This design was run with a modified .lib file in place of the original IHP SG13G2 PDK's. Gate delays, capacitances and power were changed (see the excerpt below), so these are not the results of the original IHP SG13G2. The PDK's .lef, .gds and wire RC files are unchanged.

`src/rtl/fixed_point_divide_if.sv`:
```
// Request/result bundle for the sequential fixed-point divider.
// master issues operands and start; slave returns busy/done and the result.
interface fixed_point_divide_if #(
    parameter int DATA_WIDTH = 16
);
    logic                  start;
    logic [DATA_WIDTH-1:0] dividend;
    logic [DATA_WIDTH-1:0] divisor;
    logic                  busy;
    logic                  done;
    logic [DATA_WIDTH-1:0] quotient;
    logic                  overflow;
    logic                  div_by_zero;

    modport master (
        output start, dividend, divisor,
        input  busy, done, quotient, overflow, div_by_zero
    );

    modport slave (
        input  start, dividend, divisor,
        output busy, done, quotient, overflow, div_by_zero
    );
endinterface

```
`src/rtl/fixed_point_divide.sv`:
```
// Signed Q(INT).(FRACT) divider: radix-2 restoring division on magnitudes,
// one quotient bit per clock, sign and saturation applied on the last step.
module fixed_point_divide #(
    parameter int INT_WIDTH   = 8,
    parameter int FRACT_WIDTH = 8,
    parameter int DATA_WIDTH  = INT_WIDTH + FRACT_WIDTH
) (
    input logic clk,
    input logic rst_n,
    fixed_point_divide_if.slave bus
);
    localparam int N  = DATA_WIDTH + FRACT_WIDTH;
    localparam int CW = $clog2(N);
    localparam int MSB = DATA_WIDTH - 1;

    localparam logic [DATA_WIDTH-1:0] MAX_POS = {1'b0, {(DATA_WIDTH-1){1'b1}}};
    localparam logic [DATA_WIDTH-1:0] MIN_NEG = {1'b1, {(DATA_WIDTH-1){1'b0}}};
    localparam logic [N-1:0] LIM_POS = {{(N-DATA_WIDTH){1'b0}}, MAX_POS};
    localparam logic [N-1:0] LIM_NEG = {{(N-DATA_WIDTH){1'b0}}, MIN_NEG};

    typedef enum logic [1:0] {IDLE, CALC, DONE} state_t;

    state_t                state;
    logic [N-1:0]          num;
    logic [N-1:0]          q;
    logic [DATA_WIDTH:0]   rem;
    logic [DATA_WIDTH-1:0] dmag;
    logic                  sign;
    logic [CW-1:0]         cnt;

    logic [DATA_WIDTH-1:0] a_mag;
    logic [DATA_WIDTH-1:0] b_mag;
    logic [DATA_WIDTH:0]   rem_sh;
    logic [DATA_WIDTH:0]   rem_nx;
    logic                  ge;
    logic [N-1:0]          q_nx;
    logic [DATA_WIDTH-1:0] q_lo;
    logic [DATA_WIDTH-1:0] res;
    logic                  ovf;

    // 0x8000-style operands negate to 2^(DATA_WIDTH-1) as unsigned
    assign a_mag = bus.dividend[MSB] ? -bus.dividend : bus.dividend;
    assign b_mag = bus.divisor[MSB]  ? -bus.divisor  : bus.divisor;

    always_comb begin
        rem_sh = {rem[DATA_WIDTH-1:0], num[N-1]};
        ge     = rem_sh >= {1'b0, dmag};
        rem_nx = ge ? rem_sh - {1'b0, dmag} : rem_sh;
        q_nx   = {q[N-2:0], ge};
        q_lo   = q_nx[DATA_WIDTH-1:0];
        res    = sign ? -q_lo : q_lo;
        ovf    = 1'b0;
        if (!sign && q_nx > LIM_POS) begin
            res = MAX_POS;
            ovf = 1'b1;
        end else if (sign && q_nx > LIM_NEG) begin
            res = MIN_NEG;
            ovf = 1'b1;
        end
    end

    always_ff @(posedge clk or negedge rst_n) begin
        if (!rst_n) begin
            state           <= IDLE;
            num             <= '0;
            q               <= '0;
            rem             <= '0;
            dmag            <= '0;
            sign            <= 1'b0;
            cnt             <= '0;
            bus.busy        <= 1'b0;
            bus.done        <= 1'b0;
            bus.quotient    <= '0;
            bus.overflow    <= 1'b0;
            bus.div_by_zero <= 1'b0;
        end else begin
            unique case (state)
                IDLE: begin
                    if (bus.start) begin
                        sign     <= bus.dividend[MSB] ^ bus.divisor[MSB];
                        dmag     <= b_mag;
                        bus.busy <= 1'b1;
                        if (bus.divisor == '0) begin
                            state           <= DONE;
                            bus.done        <= 1'b1;
                            bus.quotient    <= bus.dividend[MSB] ? MIN_NEG : MAX_POS;
                            bus.overflow    <= 1'b0;
                            bus.div_by_zero <= 1'b1;
                        end else begin
                            state <= CALC;
                            num   <= {a_mag, {FRACT_WIDTH{1'b0}}};
                            rem   <= '0;
                            q     <= '0;
                            cnt   <= '0;
                        end
                    end
                end
                CALC: begin
                    rem <= rem_nx;
                    num <= {num[N-2:0], 1'b0};
                    q   <= q_nx;
                    cnt <= cnt + CW'(1);
                    if (cnt == CW'(N-1)) begin
                        state           <= DONE;
                        bus.done        <= 1'b1;
                        bus.quotient    <= res;
                        bus.overflow    <= ovf;
                        bus.div_by_zero <= 1'b0;
                    end
                end
                DONE: begin
                    state    <= IDLE;
                    bus.done <= 1'b0;
                    bus.busy <= 1'b0;
                end
                default: state <= IDLE;
            endcase
        end
    end
endmodule

```
`src/flat_wrapper.sv`:
```
// flat-port wrapper written by rule: the top's interface ports become plain ports
module fixed_point_divide_flat 
#(
    parameter int INT_WIDTH   = 8,
    parameter int FRACT_WIDTH = 8,
    parameter int DATA_WIDTH  = INT_WIDTH + FRACT_WIDTH
)
  (clk, rst_n, bus_start, bus_dividend, bus_divisor, bus_busy, bus_done, bus_quotient, bus_overflow, bus_div_by_zero);
  fixed_point_divide_if #(.DATA_WIDTH(DATA_WIDTH)) bus_i ();
  input logic clk;
  input logic rst_n;
  input wire logic [$bits(bus_i.start)-1:0] bus_start;
  input wire logic [$bits(bus_i.dividend)-1:0] bus_dividend;
  input wire logic [$bits(bus_i.divisor)-1:0] bus_divisor;
  output wire logic [$bits(bus_i.busy)-1:0] bus_busy;
  output wire logic [$bits(bus_i.done)-1:0] bus_done;
  output wire logic [$bits(bus_i.quotient)-1:0] bus_quotient;
  output wire logic [$bits(bus_i.overflow)-1:0] bus_overflow;
  output wire logic [$bits(bus_i.div_by_zero)-1:0] bus_div_by_zero;
  assign bus_i.start = bus_start;
  assign bus_i.dividend = bus_dividend;
  assign bus_i.divisor = bus_divisor;
  assign bus_busy = bus_i.busy;
  assign bus_done = bus_i.done;
  assign bus_quotient = bus_i.quotient;
  assign bus_overflow = bus_i.overflow;
  assign bus_div_by_zero = bus_i.div_by_zero;
  fixed_point_divide #(.INT_WIDTH(INT_WIDTH), .FRACT_WIDTH(FRACT_WIDTH), .DATA_WIDTH(DATA_WIDTH)) u_core (.clk(clk), .rst_n(rst_n), .bus(bus_i));
endmodule
```
`config.mk`:
```
export PLATFORM = ihp-sg13g2
export DESIGN_NAME = fixed_point_divide_flat
export DESIGN_NICKNAME = d
export VERILOG_FILES = /design/src/rtl/fixed_point_divide_if.sv /design/src/rtl/fixed_point_divide.sv /design/src/flat_wrapper.sv
export SDC_FILE = /design/constraint.sdc
export NUM_CORES = 1
export LEC_CHECK = 0
export ABC_AREA = 1
export CORE_MARGIN = 20
export CORE_UTILIZATION = 58
export CTS_CLUSTER_SIZE = 5
export DETAILED_ROUTE_END_ITERATION = 7
export DONT_BUFFER_PORTS = 1
export LIB_FILES = /design/modified/sg13g2_stdcell_typ_1p20V_25C.lib
export MAX_ROUTING_LAYER = Metal4
export PLACE_DENSITY = 0.73
export SYNTH_ARGS = -nofsm -noshare
export SYNTH_HDL_FRONTEND = slang
export SYNTH_SLANG_ARGS = --single-unit
```
`constraint.sdc`:
```
create_clock -name clk -period 2.12 [get_ports clk]
set_clock_uncertainty 0.05 [all_clocks]
set_input_delay 0.424 -clock clk [delete_from_list [all_inputs] [get_ports clk]]
set_output_delay 0.424 -clock clk [all_outputs]
set_load 0.02 [all_outputs]
```
`ihp-sg13g2_excerpts/config.mk`:
```
# Some lines of ihp-sg13g2/config.mk
# A value set with ?= is a default, which the design's own settings replace.
export DONT_USE_CELLS += \
sg13g2_lgcp_1 \
sg13g2_sighold \
sg13g2_slgcp_1 \
sg13g2_dfrbp_2
export CORE_MARGIN ?= 17.5
export PLACE_DENSITY ?= 0.65
export MIN_ROUTING_LAYER    ?= Metal2
export MAX_ROUTING_LAYER    ?= Metal5
```
`ihp-sg13g2_excerpts/tech.lef`:
```
# Some lines of ihp-sg13g2/lef/sg13g2_tech.lef
LAYER Metal2
  TYPE ROUTING ;
  DIRECTION VERTICAL ;
  PITCH 0.48 ;
  WIDTH 0.20 ;
END Metal2
LAYER Metal3
  TYPE ROUTING ;
  DIRECTION HORIZONTAL ;
  PITCH 0.42 ;
  WIDTH 0.20 ;
END Metal3
LAYER Metal4
  TYPE ROUTING ;
  DIRECTION VERTICAL ;
  PITCH 0.48 ;
  WIDTH 0.20 ;
END Metal4
LAYER Metal5
  TYPE ROUTING ;
  DIRECTION HORIZONTAL ;
  PITCH 0.42 ;
  WIDTH 0.20 ;
END Metal5
# Some lines of ihp-sg13g2/lef/sg13g2_stdcell.lef
SITE CoreSite
  CLASS CORE ;
  SIZE 0.48 BY 3.78 ;
END CoreSite
```
`ihp-sg13g2_excerpts/setRC.tcl`:
```
# Some lines of ihp-sg13g2/setRC.tcl
# Resistance in kohm and capacitance in pF, per um of wire. Final timing uses extracted values instead.
set_layer_rc -layer Metal2 -resistance 2.53519E-03 -capacitance 1.69121E-04
set_layer_rc -layer Metal3 -resistance 1.54329E-03 -capacitance 1.82832E-04
set_layer_rc -layer Metal4 -resistance 6.31424E-04 -capacitance 1.66454E-04
set_layer_rc -layer Metal5 -resistance 6.84051E-04 -capacitance 8.57431E-05
set_wire_rc -signal -resistance 2.07259E-03 -capacitance 1.73072E-04
set_wire_rc -clock -resistance 2.48603E-03 -capacitance 1.44812E-04
```
`ihp-sg13g2_excerpts/modified/cells.lib`:
```
/* modified .lib: these are not the original PDK's values */
/* Excerpt of the modified library that the flow read. It holds, for a selection of cell families,
   the type with the most total area after synthesis (run 1). Some cells of the worst setup path
   after synthesis (run 1) are included. Delay tables are given for some arcs of that path, cut to
   the rows and columns near its slews and loads. Where several tables fit an arc's edges, the
   slowest sets its delay; tables that set no delay on this path are left out. Further tables are
   examples, with their first few index points only. Other cells, attributes and tables are omitted.
   */
/* /design/modified/sg13g2_stdcell_typ_1p20V_25C.lib (modified) */
library (sg13g2_stdcell_typ_1p20V_25C) {
  delay_model : table_lookup;
  capacitive_load_unit (1,pf);
  leakage_power_unit : "1pW";
  time_unit : "1ns";
  voltage_unit : "1V";
  input_threshold_pct_fall : 50;
  input_threshold_pct_rise : 50;
  nom_voltage : 1.2;
  output_threshold_pct_fall : 50;
  output_threshold_pct_rise : 50;
  slew_lower_threshold_pct_fall : 20;
  slew_lower_threshold_pct_rise : 20;
  slew_upper_threshold_pct_fall : 80;
  slew_upper_threshold_pct_rise : 80;
  power_lut_template (POWER_7x7ds1) {
    variable_1 : input_transition_time;
    variable_2 : total_output_net_capacitance;
  }
  lu_table_template (TIMING_DELAY_7x7ds1) {
    variable_1 : input_net_transition;
    variable_2 : total_output_net_capacitance;
  }
  power_lut_template (passive_POWER_7x1ds1) {
    variable_1 : input_transition_time;
  }
  cell (sg13g2_a21oi_1) {
    area : 9.072;
    cell_leakage_power : 114.477;
    pin (Y) {
      direction : "output";
      function : "!((A1*A2)+B1)";
      max_capacitance : 0.3;
      timing () {
        related_pin : "A1";
        timing_sense : negative_unate;
        timing_type : combinational;
        cell_rise (TIMING_DELAY_7x7ds1) {
          index_1 ("0.0186, 0.0966, 0.174");
          index_2 ("0.001, 0.0234, 0.039");
          values ( \
            "0.0314298, 0.119731, 0.180053", \
            "0.048674, 0.141479, 0.202085", \
            "0.0581135, 0.159763, 0.22114" \
          );
        }
      }
    }
    pin (A1) {
      direction : "input";
      capacitance : 0.00283308;
      rise_capacitance : 0.00280676;
      fall_capacitance : 0.0028594;
    }
    pin (A2) {
      direction : "input";
      capacitance : 0.00286652;
      rise_capacitance : 0.00291007;
      fall_capacitance : 0.00282297;
    }
    pin (B1) {
      direction : "input";
      capacitance : 0.00270559;
      rise_capacitance : 0.00277187;
      fall_capacitance : 0.00263932;
    }
  }
  cell (sg13g2_and2_1) {
    area : 9.072;
    cell_leakage_power : 284.853;
    pin (X) {
      direction : "output";
      function : "(A*B)";
      max_capacitance : 0.3;
      timing () {
        related_pin : "A";
        timing_sense : positive_unate;
        timing_type : combinational;
        cell_rise (TIMING_DELAY_7x7ds1) {
          index_1 ("0.0186, 0.0966");
          index_2 ("0.001, 0.0234, 0.039");
          values ( \
            "0.0643086, 0.13103, 0.173421", \
            "0.0955326, 0.163198, 0.205516" \
          );
        }
      }
    }
    pin (A) {
      direction : "input";
      capacitance : 0.00188149;
      rise_capacitance : 0.00188283;
      fall_capacitance : 0.00188015;
    }
    pin (B) {
      direction : "input";
      capacitance : 0.00187673;
      rise_capacitance : 0.00191623;
      fall_capacitance : 0.00183723;
    }
  }
  cell (sg13g2_buf_1) {
    area : 7.2576;
    cell_leakage_power : 195.261;
    pin (X) {
      direction : "output";
      function : "A";
      max_capacitance : 0.3;
      timing () {
        related_pin : "A";
        timing_sense : positive_unate;
        timing_type : combinational;
        cell_fall (TIMING_DELAY_7x7ds1) {
          index_1 ("0.0186, 0.0966");
          index_2 ("0.001, 0.0234");
          values ( \
            "0.0358348, 0.0733659", \
            "0.0581273, 0.0966525" \
          );
        }
      }
    }
    pin (A) {
      direction : "input";
      capacitance : 0.00212759;
      rise_capacitance : 0.00215517;
      fall_capacitance : 0.00210001;
    }
  }
  cell (sg13g2_dfrbpq_1) {
    area : 48.9888;
    cell_leakage_power : 949.56;
    pin (Q) {
      direction : "output";
      function : "IQ";
      max_capacitance : 0.3;
      timing () {
        related_pin : "CLK";
        timing_sense : non_unate;
        timing_type : rising_edge;
        cell_rise (TIMING_DELAY_7x7ds1) {
          index_1 ("0.0186, 0.0966, 0.174");
          index_2 ("0.001, 0.0234, 0.039");
          values ( \
            "0.123486, 0.175029, 0.209249", \
            "0.153168, 0.205165, 0.239476", \
            "0.173446, 0.225348, 0.25965" \
          );
        }
      }
    }
    pin (CLK) {
      direction : "input";
      capacitance : 0.00307434;
      rise_capacitance : 0.00329598;
      fall_capacitance : 0.00281577;
      internal_power () {
        rise_power (passive_POWER_7x1ds1) {
          index_1 ("0.0186, 0.0966, 0.174");
          values ( \
            "0.00706995, 0.00682272, 0.00683962" \
          );
        }
      }
    }
    pin (D) {
      direction : "input";
      capacitance : 0.00157578;
      rise_capacitance : 0.00156458;
      fall_capacitance : 0.00158699;
    }
    pin (RESET_B) {
      direction : "input";
      capacitance : 0.00564619;
      rise_capacitance : 0.00565721;
      fall_capacitance : 0.005637;
    }
    ff (IQ,IQN) {
      clear : "RESET_B'";
      clocked_on : "CLK";
      next_state : "D";
    }
  }
  cell (sg13g2_inv_1) {
    area : 5.4432;
    cell_leakage_power : 62.3732;
    pin (Y) {
      direction : "output";
      function : "!(A)";
      max_capacitance : 0.3;
      timing () {
        related_pin : "A";
        timing_sense : negative_unate;
        timing_type : combinational;
        cell_fall (TIMING_DELAY_7x7ds1) {
          index_1 ("0.0186, 0.0966, 0.174");
          index_2 ("0.001, 0.0234");
          values ( \
            "0.0137198, 0.0497823", \
            "0.0273821, 0.0813165", \
            "0.0347807, 0.104808" \
          );
        }
      }
    }
    pin (A) {
      direction : "input";
      capacitance : 0.0028101;
      rise_capacitance : 0.00286082;
      fall_capacitance : 0.0027594;
    }
  }
  cell (sg13g2_nand2_1) {
    area : 7.2576;
    cell_leakage_power : 82.0581;
    pin (Y) {
      direction : "output";
      function : "!(A*B)";
      max_capacitance : 0.3;
    }
    pin (A) {
      direction : "input";
      capacitance : 0.00256848;
      rise_capacitance : 0.0026056;
      fall_capacitance : 0.00253136;
    }
    pin (B) {
      direction : "input";
      capacitance : 0.00265053;
      rise_capacitance : 0.00275547;
      fall_capacitance : 0.00254558;
    }
  }
  cell (sg13g2_nand2b_1) {
    area : 9.072;
    pin (Y) {
      direction : "output";
      function : "!(!A_N*B)";
      max_capacitance : 0.3;
      timing () {
        related_pin : "B";
        timing_sense : negative_unate;
        timing_type : combinational;
        cell_fall (TIMING_DELAY_7x7ds1) {
          index_1 ("0.0186, 0.0966");
          index_2 ("0.001, 0.0234");
          values ( \
            "0.0310414, 0.108655", \
            "0.0501587, 0.137732" \
          );
        }
      }
    }
    pin (A_N) {
      direction : "input";
      capacitance : 0.00199554;
      rise_capacitance : 0.00202217;
      fall_capacitance : 0.00196891;
    }
    pin (B) {
      direction : "input";
      capacitance : 0.00269258;
      rise_capacitance : 0.0027979;
      fall_capacitance : 0.00258727;
    }
  }
  cell (sg13g2_nor2_1) {
    area : 7.2576;
    cell_leakage_power : 85.4112;
    pin (Y) {
      direction : "output";
      function : "!(A+B)";
      max_capacitance : 0.3;
      timing () {
        related_pin : "B";
        timing_sense : negative_unate;
        timing_type : combinational;
        cell_rise (TIMING_DELAY_7x7ds1) {
          index_1 ("0.0186, 0.0966");
          index_2 ("0.001, 0.0234");
          values ( \
            "0.022684, 0.107446", \
            "0.0373237, 0.13004" \
          );
        }
      }
      internal_power () {
        related_pin : "B";
        rise_power (POWER_7x7ds1) {
          index_1 ("0.0186, 0.0966");
          index_2 ("0.001, 0.0234, 0.039");
          values ( \
            "0.00152439, 0.00180951, 0.00181122", \
            "0.00146746, 0.00163666, 0.0016609" \
          );
        }
      }
    }
    pin (A) {
      direction : "input";
      capacitance : 0.00234132;
      rise_capacitance : 0.00231938;
      fall_capacitance : 0.00236327;
    }
    pin (B) {
      direction : "input";
      capacitance : 0.00224768;
      rise_capacitance : 0.00230443;
      fall_capacitance : 0.00219091;
    }
  }
  cell (sg13g2_nor3_1) {
    area : 9.072;
    pin (Y) {
      direction : "output";
      function : "!(A+B+C)";
      max_capacitance : 0.3;
      timing () {
        related_pin : "C";
        timing_sense : negative_unate;
        timing_type : combinational;
        cell_rise (TIMING_DELAY_7x7ds1) {
          index_1 ("0.0186, 0.0966");
          index_2 ("0.001, 0.0234");
          values ( \
            "0.0351808, 0.163778", \
            "0.0511539, 0.182605" \
          );
        }
      }
    }
    pin (A) {
      direction : "input";
      capacitance : 0.00231845;
      rise_capacitance : 0.002287;
      fall_capacitance : 0.0023499;
    }
    pin (B) {
      direction : "input";
      capacitance : 0.00232714;
      rise_capacitance : 0.00231974;
      fall_capacitance : 0.00233455;
    }
    pin (C) {
      direction : "input";
      capacitance : 0.00223205;
      rise_capacitance : 0.00229166;
      fall_capacitance : 0.00217243;
    }
  }
  cell (sg13g2_o21ai_1) {
    area : 9.072;
    cell_leakage_power : 259.612;
    pin (Y) {
      direction : "output";
      function : "!((A1+A2)*B1)";
      max_capacitance : 0.3;
      timing () {
        related_pin : "B1";
        timing_sense : negative_unate;
        timing_type : combinational;
        when : "(!A1 * A2)";
        cell_rise (TIMING_DELAY_7x7ds1) {
          index_1 ("0.0186, 0.0966");
          index_2 ("0.001, 0.0234, 0.039");
          values ( \
            "0.0167752, 0.0664723, 0.0999366", \
            "0.0319949, 0.0942438, 0.128436" \
          );
        }
      }
      internal_power () {
        related_pin : "B1";
        rise_power (POWER_7x7ds1) {
          index_1 ("0.0186, 0.0966, 0.174");
          index_2 ("0.001, 0.0234, 0.039");
          values ( \
            "0.00148448, 0.00193465, 0.00192797", \
            "0.00135005, 0.00172776, 0.00176192", \
            "0.00148002, 0.00160096, 0.00172048" \
          );
        }
      }
    }
    pin (A1) {
      direction : "input";
      capacitance : 0.00262981;
      rise_capacitance : 0.00270206;
      fall_capacitance : 0.00255756;
    }
    pin (A2) {
      direction : "input";
      capacitance : 0.00260567;
      rise_capacitance : 0.00275148;
      fall_capacitance : 0.00245985;
    }
    pin (B1) {
      direction : "input";
      capacitance : 0.00250351;
      rise_capacitance : 0.0025737;
      fall_capacitance : 0.00243332;
    }
  }
  cell (sg13g2_or2_1) {
    area : 9.072;
    cell_leakage_power : 222.896;
    pin (X) {
      direction : "output";
      function : "(A+B)";
      max_capacitance : 0.3;
      timing () {
        related_pin : "A";
        timing_sense : positive_unate;
        timing_type : combinational;
        cell_rise (TIMING_DELAY_7x7ds1) {
          index_1 ("0.0186, 0.0966");
          index_2 ("0.001, 0.0234");
          values ( \
            "0.0383294, 0.0831919", \
            "0.0636007, 0.108819" \
          );
        }
      }
    }
    pin (A) {
      direction : "input";
      capacitance : 0.00227125;
      rise_capacitance : 0.00226256;
      fall_capacitance : 0.00227993;
    }
    pin (B) {
      direction : "input";
      capacitance : 0.00211335;
      rise_capacitance : 0.00216104;
      fall_capacitance : 0.00206565;
    }
  }
  cell (sg13g2_xnor2_1) {
    area : 14.5152;
    cell_leakage_power : 218.139;
    pin (Y) {
      direction : "output";
      function : "!(A^B)";
      max_capacitance : 0.3;
      timing () {
        related_pin : "A";
        timing_sense : non_unate;
        timing_type : combinational;
        cell_rise (TIMING_DELAY_7x7ds1) {
          index_1 ("0.0186, 0.0966");
          index_2 ("0.001, 0.0234, 0.039");
          values ( \
            "0.0451488, 0.154724, 0.229368", \
            "0.0680084, 0.181424, 0.25637" \
          );
        }
      }
    }
    pin (A) {
      direction : "input";
      capacitance : 0.0062964;
      rise_capacitance : 0.00633358;
      fall_capacitance : 0.00625923;
    }
    pin (B) {
      direction : "input";
      capacitance : 0.00569891;
      rise_capacitance : 0.00572276;
      fall_capacitance : 0.00567505;
    }
  }
}
```
The following results are with the modified .lib, not the original.
Word-level counts from Yosys, hierarchy flattened
Index checks and enable logic that the tools add are counted.
Storage, ports and cells
  bits of input ports: 35
  logic and storage cells: 83
  register bits: 107
  output and inout bits: 20
Operators by class
  $add $sub $neg: 5
  bitwise gates (word level): 1
  equal/unequal tests: 7
  reduce and logical (&&, ||, !) cells: 14
  muxes and demuxes: 41
  $lt $le $gt $ge: 3
Operator list (count)
  $mux W16: 12
  $pmux W16 S2: 2
  $mux W24: 2
  $neg A16 Y16: 3
  $pmux W24 S2: 1
  $mux W23: 2
  $pmux W23 S2: 1
  $gt A24 B15 Y1 const B: 1
  $gt A24 B16 Y1 const B: 1
  $ge A17 B16 Y1: 1
  $logic_not A16 Y1: 1
  $sub A16 B16 Y16: 1
  $mux W1: 10
  $mux W5: 2
  $pmux W5 S2: 1
  $reduce_and A4 Y1: 2
  $mux W2: 3
  $pmux W1 S2: 3
  $reduce_and A2 Y1: 3
  $add A5 B1 Y5 const B: 1
  $eq A5 B5 Y1 const B: 1
  $ne A2 B1 Y1 const B: 2
  $ne A2 B2 Y1 const B: 2
  $pmux W2 S2: 1
  10 further kinds: 12

Longest topological paths before layout
Gate-level depths: netlist (run 1).
  depth in word-level cells: 7
  gate-level depth with buffers: 30
  mapped depth without buffers: 30

Least setup slack after synthesis (run 1)
Ideal clock, no wire load.
  path kind: input port to flip-flop
  start point: input port bus_divisor[1]
  end point: register u_core.q[0]
  setup time: 0.096 ns
  cell stages on the path: 21
  path buffers: 3
  arrival time: 1.428 ns
  path slack: 0.546 ns
  data required time: 1.974 ns
  cells stage by stage: nor3_1 > inv_1 > nor3_1 > nand2_1 > nor2_1 > nand2_1 > nor3_1 > nand2_1 > nor2_1 > nand2b_1 > nor2_1 > inv_1 > nor3_1 > nor2b_1 > nor2_1 > buf_1 > inv_1 > buf_2 > buf_2 > nand2_1 > o21ai_1
On the way
  cells in the longest elaborated chain, start to end: 3
RTL lines
  from (decl): RTL line flat_wrapper.sv:14  | input wire logic [$bits(bus_i.divisor)-1:0] bus_divisor;
  $logic_not A16 Y1: RTL line fixed_point_divide.sv:83  | if (bus.divisor == '0) begin
  $ne A2 B2 Y1 (no source line)
  $reduce_and A3 Y1 (no source line)
  to (signal assigned): RTL line fixed_point_divide.sv:101  | q <= q_nx;
  to (decl): RTL line fixed_point_divide.sv:25  | logic [N-1:0] q;
Every way passes these cells.
A chain may end at the register's enable or synchronous reset.

Worst setup path after layout (run 1)
  start point: register u_core.dmag[0]
  end point: register, netlist name u_core.bus.quotient[3]
On the way
  cells in the longest elaborated chain, start to end: 7
  elaborated cells on any way between the ends: 11
  classes of those cells: 1 x add/sub; 3 x order compare; 5 x mux; 2 x reduce/logical
RTL lines
  from (decl): RTL line fixed_point_divide.sv:27  | logic [DATA_WIDTH-1:0] dmag;
  from (signal assigned): RTL line fixed_point_divide.sv:81  | dmag <= b_mag;
  $ge A17 B16 Y1 (*): RTL line fixed_point_divide.sv:47  | ge = rem_sh >= {1'b0, dmag};
  $neg A16 Y16 or $gt A24 B16 Y1 (tied branches): RTL line fixed_point_divide.sv:51, fixed_point_divide.sv:56
  $mux W16 or $logic_and A1 B1 Y1 (tied branches): RTL line fixed_point_divide.sv:51, fixed_point_divide.sv:56
  $mux W16: RTL line fixed_point_divide.sv:56  | end else if (sign && q_nx > LIM_NEG) begin
  $mux W16 (*): RTL line fixed_point_divide.sv:53  | if (!sign && q_nx > LIM_POS) begin
  $mux W16 (*): RTL line fixed_point_divide.sv:103  | if (cnt == CW'(N-1)) begin
  $pmux W16 S2 (*): RTL line fixed_point_divide.sv:77  | unique case (state)
Every way passes the cells marked *; elsewhere a longest branch is shown, timed or not. The select of a mux whose other input is x is not followed.

Use of the excerpt's cells after synthesis (run 1)
Instances and area
  dfrbpq_1: count 99, area 4849.9 sq um
  nor2_1: count 128, area 929.0 sq um
  o21ai_1: count 98, area 889.1 sq um
  nand2_1: count 92, area 667.7 sq um
  xnor2_1: count 36, area 522.5 sq um
  inv_1: count 88, area 479.0 sq um
  a21oi_1: count 33, area 299.4 sq um
  nor3_1: count 24, area 217.7 sq um
  buf_1: count 26, area 188.7 sq um
  and2_1: count 4, area 36.3 sq um
  nand2b_1: count 4, area 36.3 sq um
  or2_1: count 2, area 18.1 sq um
  types not in the excerpt (17): count 107, area 1338.8 sq um
  total: count 741, area 10472.5 sq um

Worst setup path after synthesis (run 1), arc by arc
Ideal clock, no wire load.
Launch
  path kind: input port to flip-flop
  input arrival: 0.4240 ns
Arcs
  nor3_1: arc A->Y, edges fall->rise, slew at the input 0.0000 ns, fanout 2, load capacitance 0.0052 pF, cell delay 0.0688 ns
  inv_1: arc A->Y, edges rise->fall, slew at the input 0.0657 ns, fanout 2, load capacitance 0.0046 pF, cell delay 0.0296 ns
  nor3_1: arc C->Y, edges fall->rise, slew at the input 0.0205 ns, fanout 3, load capacitance 0.0077 pF, cell delay 0.0742 ns
  nand2_1: arc A->Y, edges rise->fall, slew at the input 0.0860 ns, fanout 1, load capacitance 0.0022 pF, cell delay 0.0457 ns
  nor2_1: arc B->Y, edges fall->rise, slew at the input 0.0314 ns, fanout 2, load capacitance 0.0049 pF, cell delay 0.0401 ns
  nand2_1: arc A->Y, edges rise->fall, slew at the input 0.0391 ns, fanout 3, load capacitance 0.0072 pF, cell delay 0.0519 ns
  nor3_1: arc C->Y, edges fall->rise, slew at the input 0.0456 ns, fanout 3, load capacitance 0.0077 pF, cell delay 0.0796 ns
  nand2_1: arc A->Y, edges rise->fall, slew at the input 0.0879 ns, fanout 1, load capacitance 0.0022 pF, cell delay 0.0461 ns
  nor2_1: arc B->Y, edges fall->rise, slew at the input 0.0317 ns, fanout 2, load capacitance 0.0051 pF, cell delay 0.0409 ns
  nand2b_1: arc B->Y, edges rise->fall, slew at the input 0.0401 ns, fanout 2, load capacitance 0.0047 pF, cell delay 0.0497 ns
  nor2_1: arc B->Y, edges fall->rise, slew at the input 0.0361 ns, fanout 2, load capacitance 0.0052 pF, cell delay 0.0421 ns
  inv_1: arc A->Y, edges rise->fall, slew at the input 0.0409 ns, fanout 2, load capacitance 0.0043 pF, cell delay 0.0238 ns
  nor3_1: arc C->Y, edges fall->rise, slew at the input 0.0167 ns, fanout 2, load capacitance 0.0041 pF, cell delay 0.0524 ns
  nor2b_1: arc B_N->Y, edges rise->rise, slew at the input 0.0592 ns, fanout 1, load capacitance 0.0023 pF, cell delay 0.0621 ns
  nor2_1: arc B->Y, edges rise->fall, slew at the input 0.0248 ns, fanout 1, load capacitance 0.0021 pF, cell delay 0.0168 ns
  buf_1: arc A->X, edges fall->fall, slew at the input 0.0111 ns, fanout 6, load capacitance 0.0135 pF, cell delay 0.0546 ns
  inv_1: arc A->Y, edges fall->rise, slew at the input 0.0346 ns, fanout 3, load capacitance 0.0070 pF, cell delay 0.0296 ns
  buf_2: arc A->X, edges rise->rise, slew at the input 0.0270 ns, fanout 10, load capacitance 0.0263 pF, cell delay 0.0673 ns
  buf_2: arc A->X, edges rise->rise, slew at the input 0.0438 ns, fanout 10, load capacitance 0.0263 pF, cell delay 0.0729 ns
  nand2_1: arc A->Y, edges rise->fall, slew at the input 0.0441 ns, fanout 1, load capacitance 0.0024 pF, cell delay 0.0361 ns
  o21ai_1: arc B1->Y, edges fall->rise, slew at the input 0.0259 ns, fanout 1, load capacitance 0.0016 pF, cell delay 0.0195 ns
At the end point
  arrival time: 1.4276 ns
  data required time: 1.9741 ns
  path slack: 0.5465 ns

The following results are with the modified .lib, not the original.
==> results of run 1 <==
==> cell usage in the layout, fill, tap and decap left out <==
cell type	n
buf_8	16
dfrbpq_1	99
buf_1	38
nand2b_1	4
inv_1	88
inv_2	1
a21oi_1	33
and2_1	4
buf_4	14
inv_4	1
nand2_1	92
a21oi_2	1
nand2_2	2
nor4_1	3
a221oi_1	11
nor3_2	3
o21ai_1	98
nor3_1	24
nor2_2	9
nor2_1	128
xnor2_1	36
nor2b_1	30
nor2b_2	13
or2_1	2
nand3_1	4
a22oi_1	5
xor2_1	13
nor4_2	5
==> final cells by class <==
| cell class | instances | area (µm²) |
|---|---|---|
| inverters | 90 | 497 |
| clock buffers | 30 | 581 |
| multi-input cells | 520 | 4820 |
| repair buffers | 38 | 276 |
| flip-flops and latches | 99 | 4850 |
| fillers | 890 | 6190 |
==> critical path: cells and delay by family (launching register included) <==
family	cells	cell delay, ps
DFF	1	150
and+or+nand+nor	24	1170
AOI/OAI and AO/OA	3	180
buffers and inverters	2	110
==> registers in the layout, indices dropped and copies added (netlist names) <==
signal	count
u_core.bus.overflow	1
u_core.q	23
u_core.bus.div_by_zero	1
u_core.num	16
u_core.cnt	5
u_core.state	2
u_core.sign	1
u_core.rem	16
u_core.bus.quotient	16
u_core.dmag	16
u_core.bus.busy	1
u_core.bus.done	1
==> routing by layer <==
metal / share of wire, % / wire [µm]
Metal2: 55 / 9560
Metal3: 43 / 7360
Metal4: 2.2 / 380
Metal5: 0 / 0
==> logic make-up after synthesis <==
kind of cell	Yosys count
simple gates	323
compound gates	148
buf+inv	122
flops	99
xor+xnor	49
==> where the power goes <==
| group | switching (mW) | total, mW | internal, mW |
|---|---|---|---|
| clock | 0.496 | 0.944 | 0.448 |
| sequential | 0.405 | 2.70 | 2.30 |
| combinational | 1.60 | 2.47 | 0.871 |
==> stage by stage <==
step	utilization [%]	instances	power (mW)	area [µm²]	hold WS [ps]
finish	64.0	777	6.12	11000	161
global placement	60.7	747	5.07	10400	158
detailed placement	60.7	747	5.18	10400	160
global route	64.0	777	6.69	11000	153
CTS	64.0	777	6.16	11000	165
floorplan	-	741	4.51	10500	149
==> path summary, 6_finish.rpt <==
| path | startpoint | to | slack (ps) | depth (start not counted) |
|---|---|---|---|---|
| setup / recovery | u_core.dmag[0] | u_core.bus.quotient[3] | 330 | 29 |
| setup reg to reg | u_core.dmag[0] | u_core.bus.quotient[3] | 330 | 29 |
| max in group asynchronous | rst_n | u_core.rem[9] | 1720 | 0 |
| hold / removal | u_core.q[19] | u_core.q[20] | 160 | 2 |
| hold reg to reg | u_core.q[19] | u_core.q[20] | 160 | 2 |
| min in group asynchronous | rst_n | u_core.num[15] | 250 | 0 |
==> summary.txt, run 1 <==
Run status
  – Status: finished with violations
  – Violated checks: fanout limit

GRT
  – Metal2 usage: 21.1%
  – First-pass GRT wire length: 29600 µm
  – Most crowded layer after global routing: Metal2
  – Initial antenna violation count: 0
  – Metal4 GRT Util: 0%
  – Pin count of the biggest net entering global routing: 100
  – Metal3 global-route usage: 12.0%
  – Number of global-route vias before repair: 4738
  – GRT Util Overall: 11.1%
  – Aggregate global routing overflow: 0

Die
  – Placeable Area: 0.0172 mm²
  – Tap Count: 0
  – Row count: 34
  – Initial Util: 60.8%
  – Die Area: 0.0304 mm²
  – Chip height: 174 µm
  – I/O pins: 55
  – Die width: 174 µm

Clock tree
  – Max clock buf depth: 2
  – Clk slew on worst S/H paths: 20 ps
  – CTS tree: built
  – Clk Tree Root Cell: buf_4
  – Clock Sinks: 99
  – Post-CTS sizing: 0
  – Worst-skew pair later-pin latency: 210 ps
  – Setup Buffers After CTS: 0
  – Num CTS Buffers: 17
  – Hold_buf cts: 0
  – CTS H-Tree Depth: 4

Synthesis
  – Yosys top cell area share: 46.3%
  – Syn. warnings: 1
  – Seq/Total Area, Yosys: 46.3%
  – Cell with the most instances after synthesis: nor2_1
  – #FFs+latches synth: 99
  – Synthesized net count: 776
  – Synth Cell Area: 0.0105 mm²
  – Cells after Synth: 741
  – Most frequent cells after synthesis: nor2_1, dfrbpq_1, o21ai_1, nand2_1, inv_1
  – Synth top area cells: dfrbpq_1, nor2_1, o21ai_1, nand2_1, xnor2_1
  – Synthesized area per cell: 14.1 µm²
  – Simple-gate share of the synthesized area: 25.7%
  – Yosys top cell by area: dfrbpq_1
  – Multiplexer share of the synthesized area: 0%
  – Combinational family with the most area after synthesis: simple AND/OR/NAND/NOR gates
  – XOR/XNOR Fraction of Synth Area: 6.79%
  – Main synth FF type: dfrbpq_1
  – Compound-Gate Fraction of Synth Area: 13.5%
  – Yosys cell types: 29

Worst setup path
  – CP endpoint kind: register
  – CP arrival: 1860 ps
  – Slowest CP cell: dfrbpq_1
  – CP max stage delay: 150 ps
  – Critical Path Most Common Cell: nor2b_2
  – Worst-path fanout max: 8
  – Critical path type: register to register
  – Critical Path RT: 2190 ps
  – Startpoint class of the critical path: register

Routing
  – 1st-iter DRT viols: 280
  – Vias: 4716
  – Vias per cell: 6.07
  – DR pass1 iterations: 4
  – Detail Route Antenna Nets: 0
  – Routed WL per cell: 22.3 µm
  – Wirelength, routed: 17300 µm
  – DRC: 0

Timing
  – Final hold viol count: 0
  – Min Tclk post-route: 1790 ps
  – Rel. slew slack: 92.1%
  – Max-fanout violation count: 1
  – Final setup viols: 0
  – RSZ-0062 raised after global routing: no
  – Worst setup margin: 327 ps
  – Slew Limit Fails: 0
  – Slew @ Worst Pin: 197 ps
  – Final Cycle Share: 84.6%
  – Achievable frequency: 0.558 GHz
  – Final TNS setup: 0 ps

Flow run
  – Max Cap Violations: 0

Power and ir drop
  – Leak pwr: 585 nW
  – PwrDens: 555 mW/mm²
  – Maximum vdd drop: 6480 µV

Worst hold path
  – Min-delay worst type: register to register

Place
  – Dpl hpwl: 13000 µm
  – Buffers on Ports: 0
  – Post-place setup slack: 238 ps
  – GPL Wtd Cong: 0.656

Layout
  – N_diodes: 0
  – Nets: 801
  – Fraction of layout cells with a size suffix above 1: 8.37%
  – Layout area overhead: 5.23%
No activity file was read; power rests on OpenSTA's default activity.
==> inputs of run 2 (changes only) <==
--- a/config.mk
+++ b/config.mk
@@ -7,13 +7,13 @@
 export LEC_CHECK = 0
 export ABC_AREA = 1
 export CORE_MARGIN = 20
-export CORE_UTILIZATION = 58
+export CORE_UTILIZATION = 57
 export CTS_CLUSTER_SIZE = 5
 export DETAILED_ROUTE_END_ITERATION = 7
 export DONT_BUFFER_PORTS = 1
 export LIB_FILES = /design/modified/sg13g2_stdcell_typ_1p20V_25C.lib
 export MAX_ROUTING_LAYER = Metal4
-export PLACE_DENSITY = 0.73
+export PLACE_DENSITY = 0.75
 export SYNTH_ARGS = -nofsm -noshare
 export SYNTH_HDL_FRONTEND = slang
 export SYNTH_SLANG_ARGS = --single-unit
==> constraint.sdc (replaced) <==
create_clock -name clk -period 1.61 [get_ports clk]
set_clock_uncertainty 0.05 [all_clocks]
set_input_delay 0.322 -clock clk [delete_from_list [all_inputs] [get_ports clk]]
set_output_delay 0.322 -clock clk [all_outputs]
set_load 0.02 [all_outputs]
The following results are with the modified .lib, not the original.
==> run 2 against run 1 <==
  * Count of clock-buffer cells in the layout did not move
  * The run ends with fanout limit, setup timing unresolved
  * Power rose by 39%
  * First-iteration DRC count fell by 2.5%
  * Largest cell class is now multi-input combinational cells
  * Clock power rose by 35%
  * Critical endpoint unchanged
==> summary.txt, run 2 (synthesis gave the netlist of run 1 again) <==
Worst setup path
  – Critical Path RT: 1680 ps
  – CP arrival: 1730 ps
  – Reg2reg path depth: 34
  – CP endpoint kind: register
  – Critical Path Most Common Cell: buf_1
  – Reg2reg start: u_core.dmag[0]
  – CP max stage delay: 150 ps
  – R2R setup slack: -50 ps
  – Worst-path fanout max: 3
  – R2r endpoint: u_core.bus.quotient[3]
  – Startpoint class of the critical path: register
  – Critical path type: register to register
  – Slowest CP cell: dfrbpq_2

Power and ir drop
  – Leak pwr: 609 nW
  – Clock share of power: 14.9%
  – Int Pwr: 4.96 mW
  – Gate power share: 43.0%
  – Switching fraction of total power: 41.8%
  – Overall power: 8.51 mW
  – Sequential Power Share: 42.1%
  – PwrDens: 736 mW/mm²
  – Sw Pwr: 3.55 mW
  – Maximum vdd drop: 12500 µV

GRT
  – Metal2 usage: 22.9%
  – Metal4 GRT Util: 0%
  – Aggregate global routing overflow: 0
  – Metal3 global-route usage: 12.3%
  – Most crowded layer after global routing: Metal2
  – Initial antenna violation count: 0
  – First-pass GRT wire length: 30800 µm
  – GRT Util Overall: 11.8%
  – Pin count of the biggest net entering global routing: 100
  – Number of global-route vias before repair: 4979

Layout
  – Fin area: 0.0116 mm²
  – Number of flip-flops in the largest register: 23
  – N_diodes: 0
  – Layout filler cell count: 927
  – Top reg by flops: u_core.q
  – Reg area: 0.00485 mm²
  – Layout area overhead: 10.4%
  – Commonest non-fill, non-tap cell in the layout: nor2_1
  – Most frequent cells in the layout: nor2_1, o21ai_1, dfrbpq_1
  – Fraction of layout cells with a size suffix above 1: 10.4%
  – Multi-input gate area: 0.00486 mm²
  – Nets: 859

Place
  – Post-place setup slack: -15.1 ps
  – GPL Wtd Cong: 0.663
  – Buffers on Ports: 0
  – Dpl cell area: 0.0107 mm²
  – Dpl hpwl: 13600 µm

Run status
  – Violated checks: fanout limit, setup timing
  – Status: finished with violations

Timing
  – Final hold viol count: 0
  – Worst setup margin: -45.1 ps
  – Final TNS setup: -503 ps
  – WHS: 132 ps
  – RSZ-0062 raised after global routing: yes
  – Min Tclk post-route: 1660 ps
  – Rel. slew slack: 91.4%
  – Final setup viols: 15
  – Max-fanout violation count: 1
  – Achievable frequency: 0.604 GHz
  – Slew Limit Fails: 0
  – Slew @ Worst Pin: 214 ps
  – Final Cycle Share: 103%

Die
  – I/O pins: 55
  – Tap Count: 0
  – Row count: 35
  – Die Area: 0.0308 mm²
  – Die width: 176 µm
  – Chip height: 176 µm
  – Initial Util: 58.5%
  – Placeable Area: 0.0179 mm²

Worst hold path
  – Hold_sp: bus_divisor[0]
  – Worst Hold End: u_core.dmag[0]
  – Min-delay worst type: input port to register
  – Worst hold stages: 2

Routing
  – Vias per cell: 5.97
  – Routed Metal2 length: 10300 µm
  – DR pass1 iterations: 4
  – 1st-iter DRT viols: 273
  – Metal4 WL post-DR: 739 µm
  – Wirelength, routed: 18700 µm
  – Routed WL per cell: 22.4 µm
  – Detail Route Antenna Nets: 0
  – Vias: 4986
  – DRC: 0
  – DR WL Metal3: 7670 µm

Clock tree
  – CTS H-Tree Depth: 4
  – Hold_buf cts: 0
  – Max clock buf depth: 2
  – Clock Sinks: 99
  – Clk Tree Root Cell: buf_4
  – CTS tree: built
  – Worst-skew pair later-pin latency: 220 ps
  – Clk slew on worst S/H paths: 20 ps
  – Num CTS Buffers: 17

Flow run
  – Max Cap Violations: 0
## run 2: layout make-up
class,instances,area share [%]
flip-flops and latches,99,42.0
clock buffers,30,5.02
inverters,90,4.30
repair buffers,96,6.65
multi-input cells,520,42.0
## run 2: worst max-delay path by stage
stage,startpoint,to,cells past startpoint
global route,u_core.dmag[0],u_core.bus.quotient[6],31
detailed placement,bus_divisor[1],u_core.bus.quotient[7],20
global placement,bus_divisor[1],u_core.num[9],21
finish,u_core.dmag[0],u_core.bus.quotient[3],34
CTS,u_core.dmag[0],u_core.bus.quotient[7],29
floorplan,u_core.dmag[0],u_core.bus.quotient[14],30
## run 2: power groups by stage
stage          Clock [mW]  Combinational, mW  Sequential (mW)
2_1_floorplan           0               2.52             3.42
3_3_place_gp            0               3.19             3.58
3_5_place_dp            0               3.36             3.60
4_1_cts              1.29               3.48             3.59
5_1_grt              1.38               4.20             3.66
6_report             1.27               3.66             3.58
## run 2: metrics by stage
| stage | utilization (%) | instances |
|---|---|---|
| 2_1_floorplan | - | 741 |
| 3_3_place_gp | 59.6 | 770 |
| 3_5_place_dp | 59.6 | 770 |
| 4_1_cts | 63.8 | 824 |
| 5_1_grt | 64.6 | 835 |
| 6_report | 64.6 | 835 |
## run 2: metal layers
metal   part of all wire [%]  vias up
Metal5                     0        -
Metal4                   3.9        0
Metal3                    41      126
Metal2                    55     2232
Metal1                     -     2628
## run 2: what timing repair did
action / in CTS / in global routing
hold endpoints to repair: 0 / 0
resized for setup: 0 / 13
pin swaps: 0 / 3
setup endpoints to repair: 6 / 17
setup buffers: 24 / 13
## run 2: worst max-delay path: cells and delay by family (launching register included)
kind,cells,cell delay (ps)
flops,1,150
simple gates,18,620
xor+xnor,1,80
buf+inv,12,510
compound gates,3,150
==> inputs of run 3 (changes only) <==
--- a/config.mk
+++ b/config.mk
@@ -6,14 +6,13 @@
 export NUM_CORES = 1
 export LEC_CHECK = 0
 export ABC_AREA = 1
-export CORE_MARGIN = 20
 export CORE_UTILIZATION = 57
 export CTS_CLUSTER_SIZE = 5
 export DETAILED_ROUTE_END_ITERATION = 7
 export DONT_BUFFER_PORTS = 1
 export LIB_FILES = /design/modified/sg13g2_stdcell_typ_1p20V_25C.lib
 export MAX_ROUTING_LAYER = Metal4
-export PLACE_DENSITY = 0.75
+export PLACE_DENSITY = 0.76
 export SYNTH_ARGS = -nofsm -noshare
 export SYNTH_HDL_FRONTEND = slang
 export SYNTH_SLANG_ARGS = --single-unit
The following results are with the modified .lib, not the original.
==> run 3 against run 2 <==
  * Largest power group unchanged
  * Clock power barely moved
  * Via count rose by 1.9%
  * Sequential power barely moved
  * The flow still finishes with violations (fanout limit, setup timing)
  * Critical path type unchanged
  * Global-route usage rose by 0.77 points
  * Routed wire length rose by 0.31%
  * Utilization rose by 0.83 points
==> summary.txt, run 3 (synthesis gave the netlist of run 1 again) <==
Die
  – I/O pins: 55
  – Row count: 35
  – Die Area: 0.0291 mm²
  – Die width: 171 µm
  – Chip height: 171 µm
  – Placeable Area: 0.0178 mm²
  – Tap Count: 0
  – Initial Util: 58.7%

Timing
  – Final setup viols: 18
  – Slew @ Worst Pin: 225 ps
  – Rel. slew slack: 91.0%
  – Worst setup margin: -143 ps
  – Final hold viol count: 0
  – Slew Limit Fails: 0
  – Max-fanout violation count: 1
  – RSZ-0062 raised after global routing: yes
  – Final TNS setup: -2150 ps
  – Min Tclk post-route: 1750 ps
  – Achievable frequency: 0.571 GHz
  – Final Cycle Share: 109%

Layout
  – Commonest non-fill, non-tap cell in the layout: nor2_1
  – Number of flip-flops in the largest register: 23
  – N_diodes: 0
  – Reg area: 0.00485 mm²
  – Nets: 868
  – Top reg by flops: u_core.q
  – Layout area overhead: 11.4%
  – Layout filler cell count: 871
  – Finished Core Util: 65.4%
  – Fraction of layout cells with a size suffix above 1: 12.0%
  – Most frequent cells in the layout: nor2_1, o21ai_1, dfrbpq_1
  – Multi-input gate area: 0.00492 mm²

Clock tree
  – Clk slew on worst S/H paths: 20 ps
  – Hold_buf cts: 0
  – Clk Tree Root Cell: buf_4
  – Num CTS Buffers: 17
  – Worst-skew pair later-pin latency: 220 ps
  – CTS tree: built
  – Max clock buf depth: 2
  – Clock Sinks: 99
  – CTS H-Tree Depth: 4

Run status
  – Status: finished with violations
  – Violated checks: fanout limit, setup timing

Worst setup path
  – Critical Path Most Common Cell: buf_1
  – Critical path type: register to register
  – R2r endpoint: u_core.rem[2]
  – CP arrival: 1820 ps
  – Slowest CP cell: dfrbpq_2
  – Reg2reg start: u_core.dmag[0]
  – CP endpoint kind: register
  – Critical Path RT: 1680 ps
  – CP max stage delay: 150 ps
  – Worst Setup EP: u_core.rem[2]
  – Startpoint class of the critical path: register
  – R2R setup slack: -140 ps
  – Worst-path fanout max: 3
  – Reg2reg path depth: 33
  – CP startpoint: u_core.dmag[0]

Flow run
  – Max Cap Violations: 0

GRT
  – Number of global-route vias before repair: 5008
  – GRT Util Overall: 12.6%
  – Pin count of the biggest net entering global routing: 100
  – Initial antenna violation count: 0
  – First-pass GRT wire length: 30900 µm
  – Aggregate global routing overflow: 0

Routing
  – Vias: 5082
  – Vias per cell: 6.02
  – DR pass1 iterations: 5
  – Wirelength, routed: 18800 µm
  – DRC: 0
  – Detail Route Antenna Nets: 0
  – 1st-iter DRT viols: 367
  – Routed WL per cell: 22.3 µm

Power and ir drop
  – Leak pwr: 608 nW
  – PwrDens: 740 mW/mm²
  – Maximum vdd drop: 10900 µV

Place
  – Dpl hpwl: 13000 µm
  – GPL Wtd Cong: 0.658
  – Buffers on Ports: 0
  – Post-place setup slack: -49.6 ps

Worst hold path
  – Min-delay worst type: input port to async pin
[run 3: cell count changes in the layout (fill, tap and decap cells not counted), moves of 2 or more]
cell	before	now
nor2_2	15	26
nor2_1	122	111
nor3_2	3	5
buf_1	86	96
nor3_1	24	22
[run 3: routing by layer]
metal | up-vias | wire, µm | GRT usage (%)
Metal5 | - | 0 | -
Metal4 | 0 | 1050 | 0.658
Metal3 | 180 | 7640 | 12.9
Metal2 | 2265 | 10100 | 24.0
Metal1 | 2637 | - | -
[run 3: timing repair]
item                                    in CTS  in global routing
endpoints found under the setup margin      15                 19
pin swaps                                    1                 11
resized for setup                            4                 27
setup buffers                               47                 13
hold endpoints to repair                     0                  0
[run 3: worst min path at each step]
stage	startpoint	to	slack, ps	depth (start not counted)
2_1_floorplan	u_core.q[22]	u_core.q[22]	150	2
3_3_place_gp	u_core.rem[15]	u_core.rem[15]	160	2
3_5_place_dp	u_core.cnt[1]	u_core.cnt[1]	160	2
4_1_cts	bus_divisor[0]	u_core.dmag[0]	130	2
5_1_grt	bus_divisor[0]	u_core.dmag[0]	110	2
6_report	rst_n	u_core.num[14]	140	0
[run 3: layout make-up]
class                           instances  area share, %
Multi-Input combinational cell        520           42.2
Sequential cell                        99           41.6
Timing Repair Buffer                  105           6.97
Clock buffer                           30           4.98
Inverter                               90           4.26
[run 3: report_power, final]
group | internal, mW | switching (mW) | total (mW)
clock network | 0.589 | 0.666 | 1.26
registers | 3.03 | 0.539 | 3.57
logic | 1.39 | 2.42 | 3.81
[run 3: per-stage QoR]
stage	power [mW]	hold slack, ps	area, µm²	std cells
floorplan	5.94	149	10500	741
global route	9.38	112	11700	844
CTS	8.37	125	11500	837
global placement	6.70	158	10600	760
finish	8.63	139	11700	844
detailed placement	6.86	158	10600	760
[run 3: critical path: cells and delay by family, from the launching register on]
family / cells / cell delay (ps)
AO/OA/AOI/OAI: 3 / 160
AND/OR/NAND/NOR: 1 / 50
flip-flops: 1 / 150
buffers and inverters: 28 / 1170
XOR/XNOR: 1 / 70
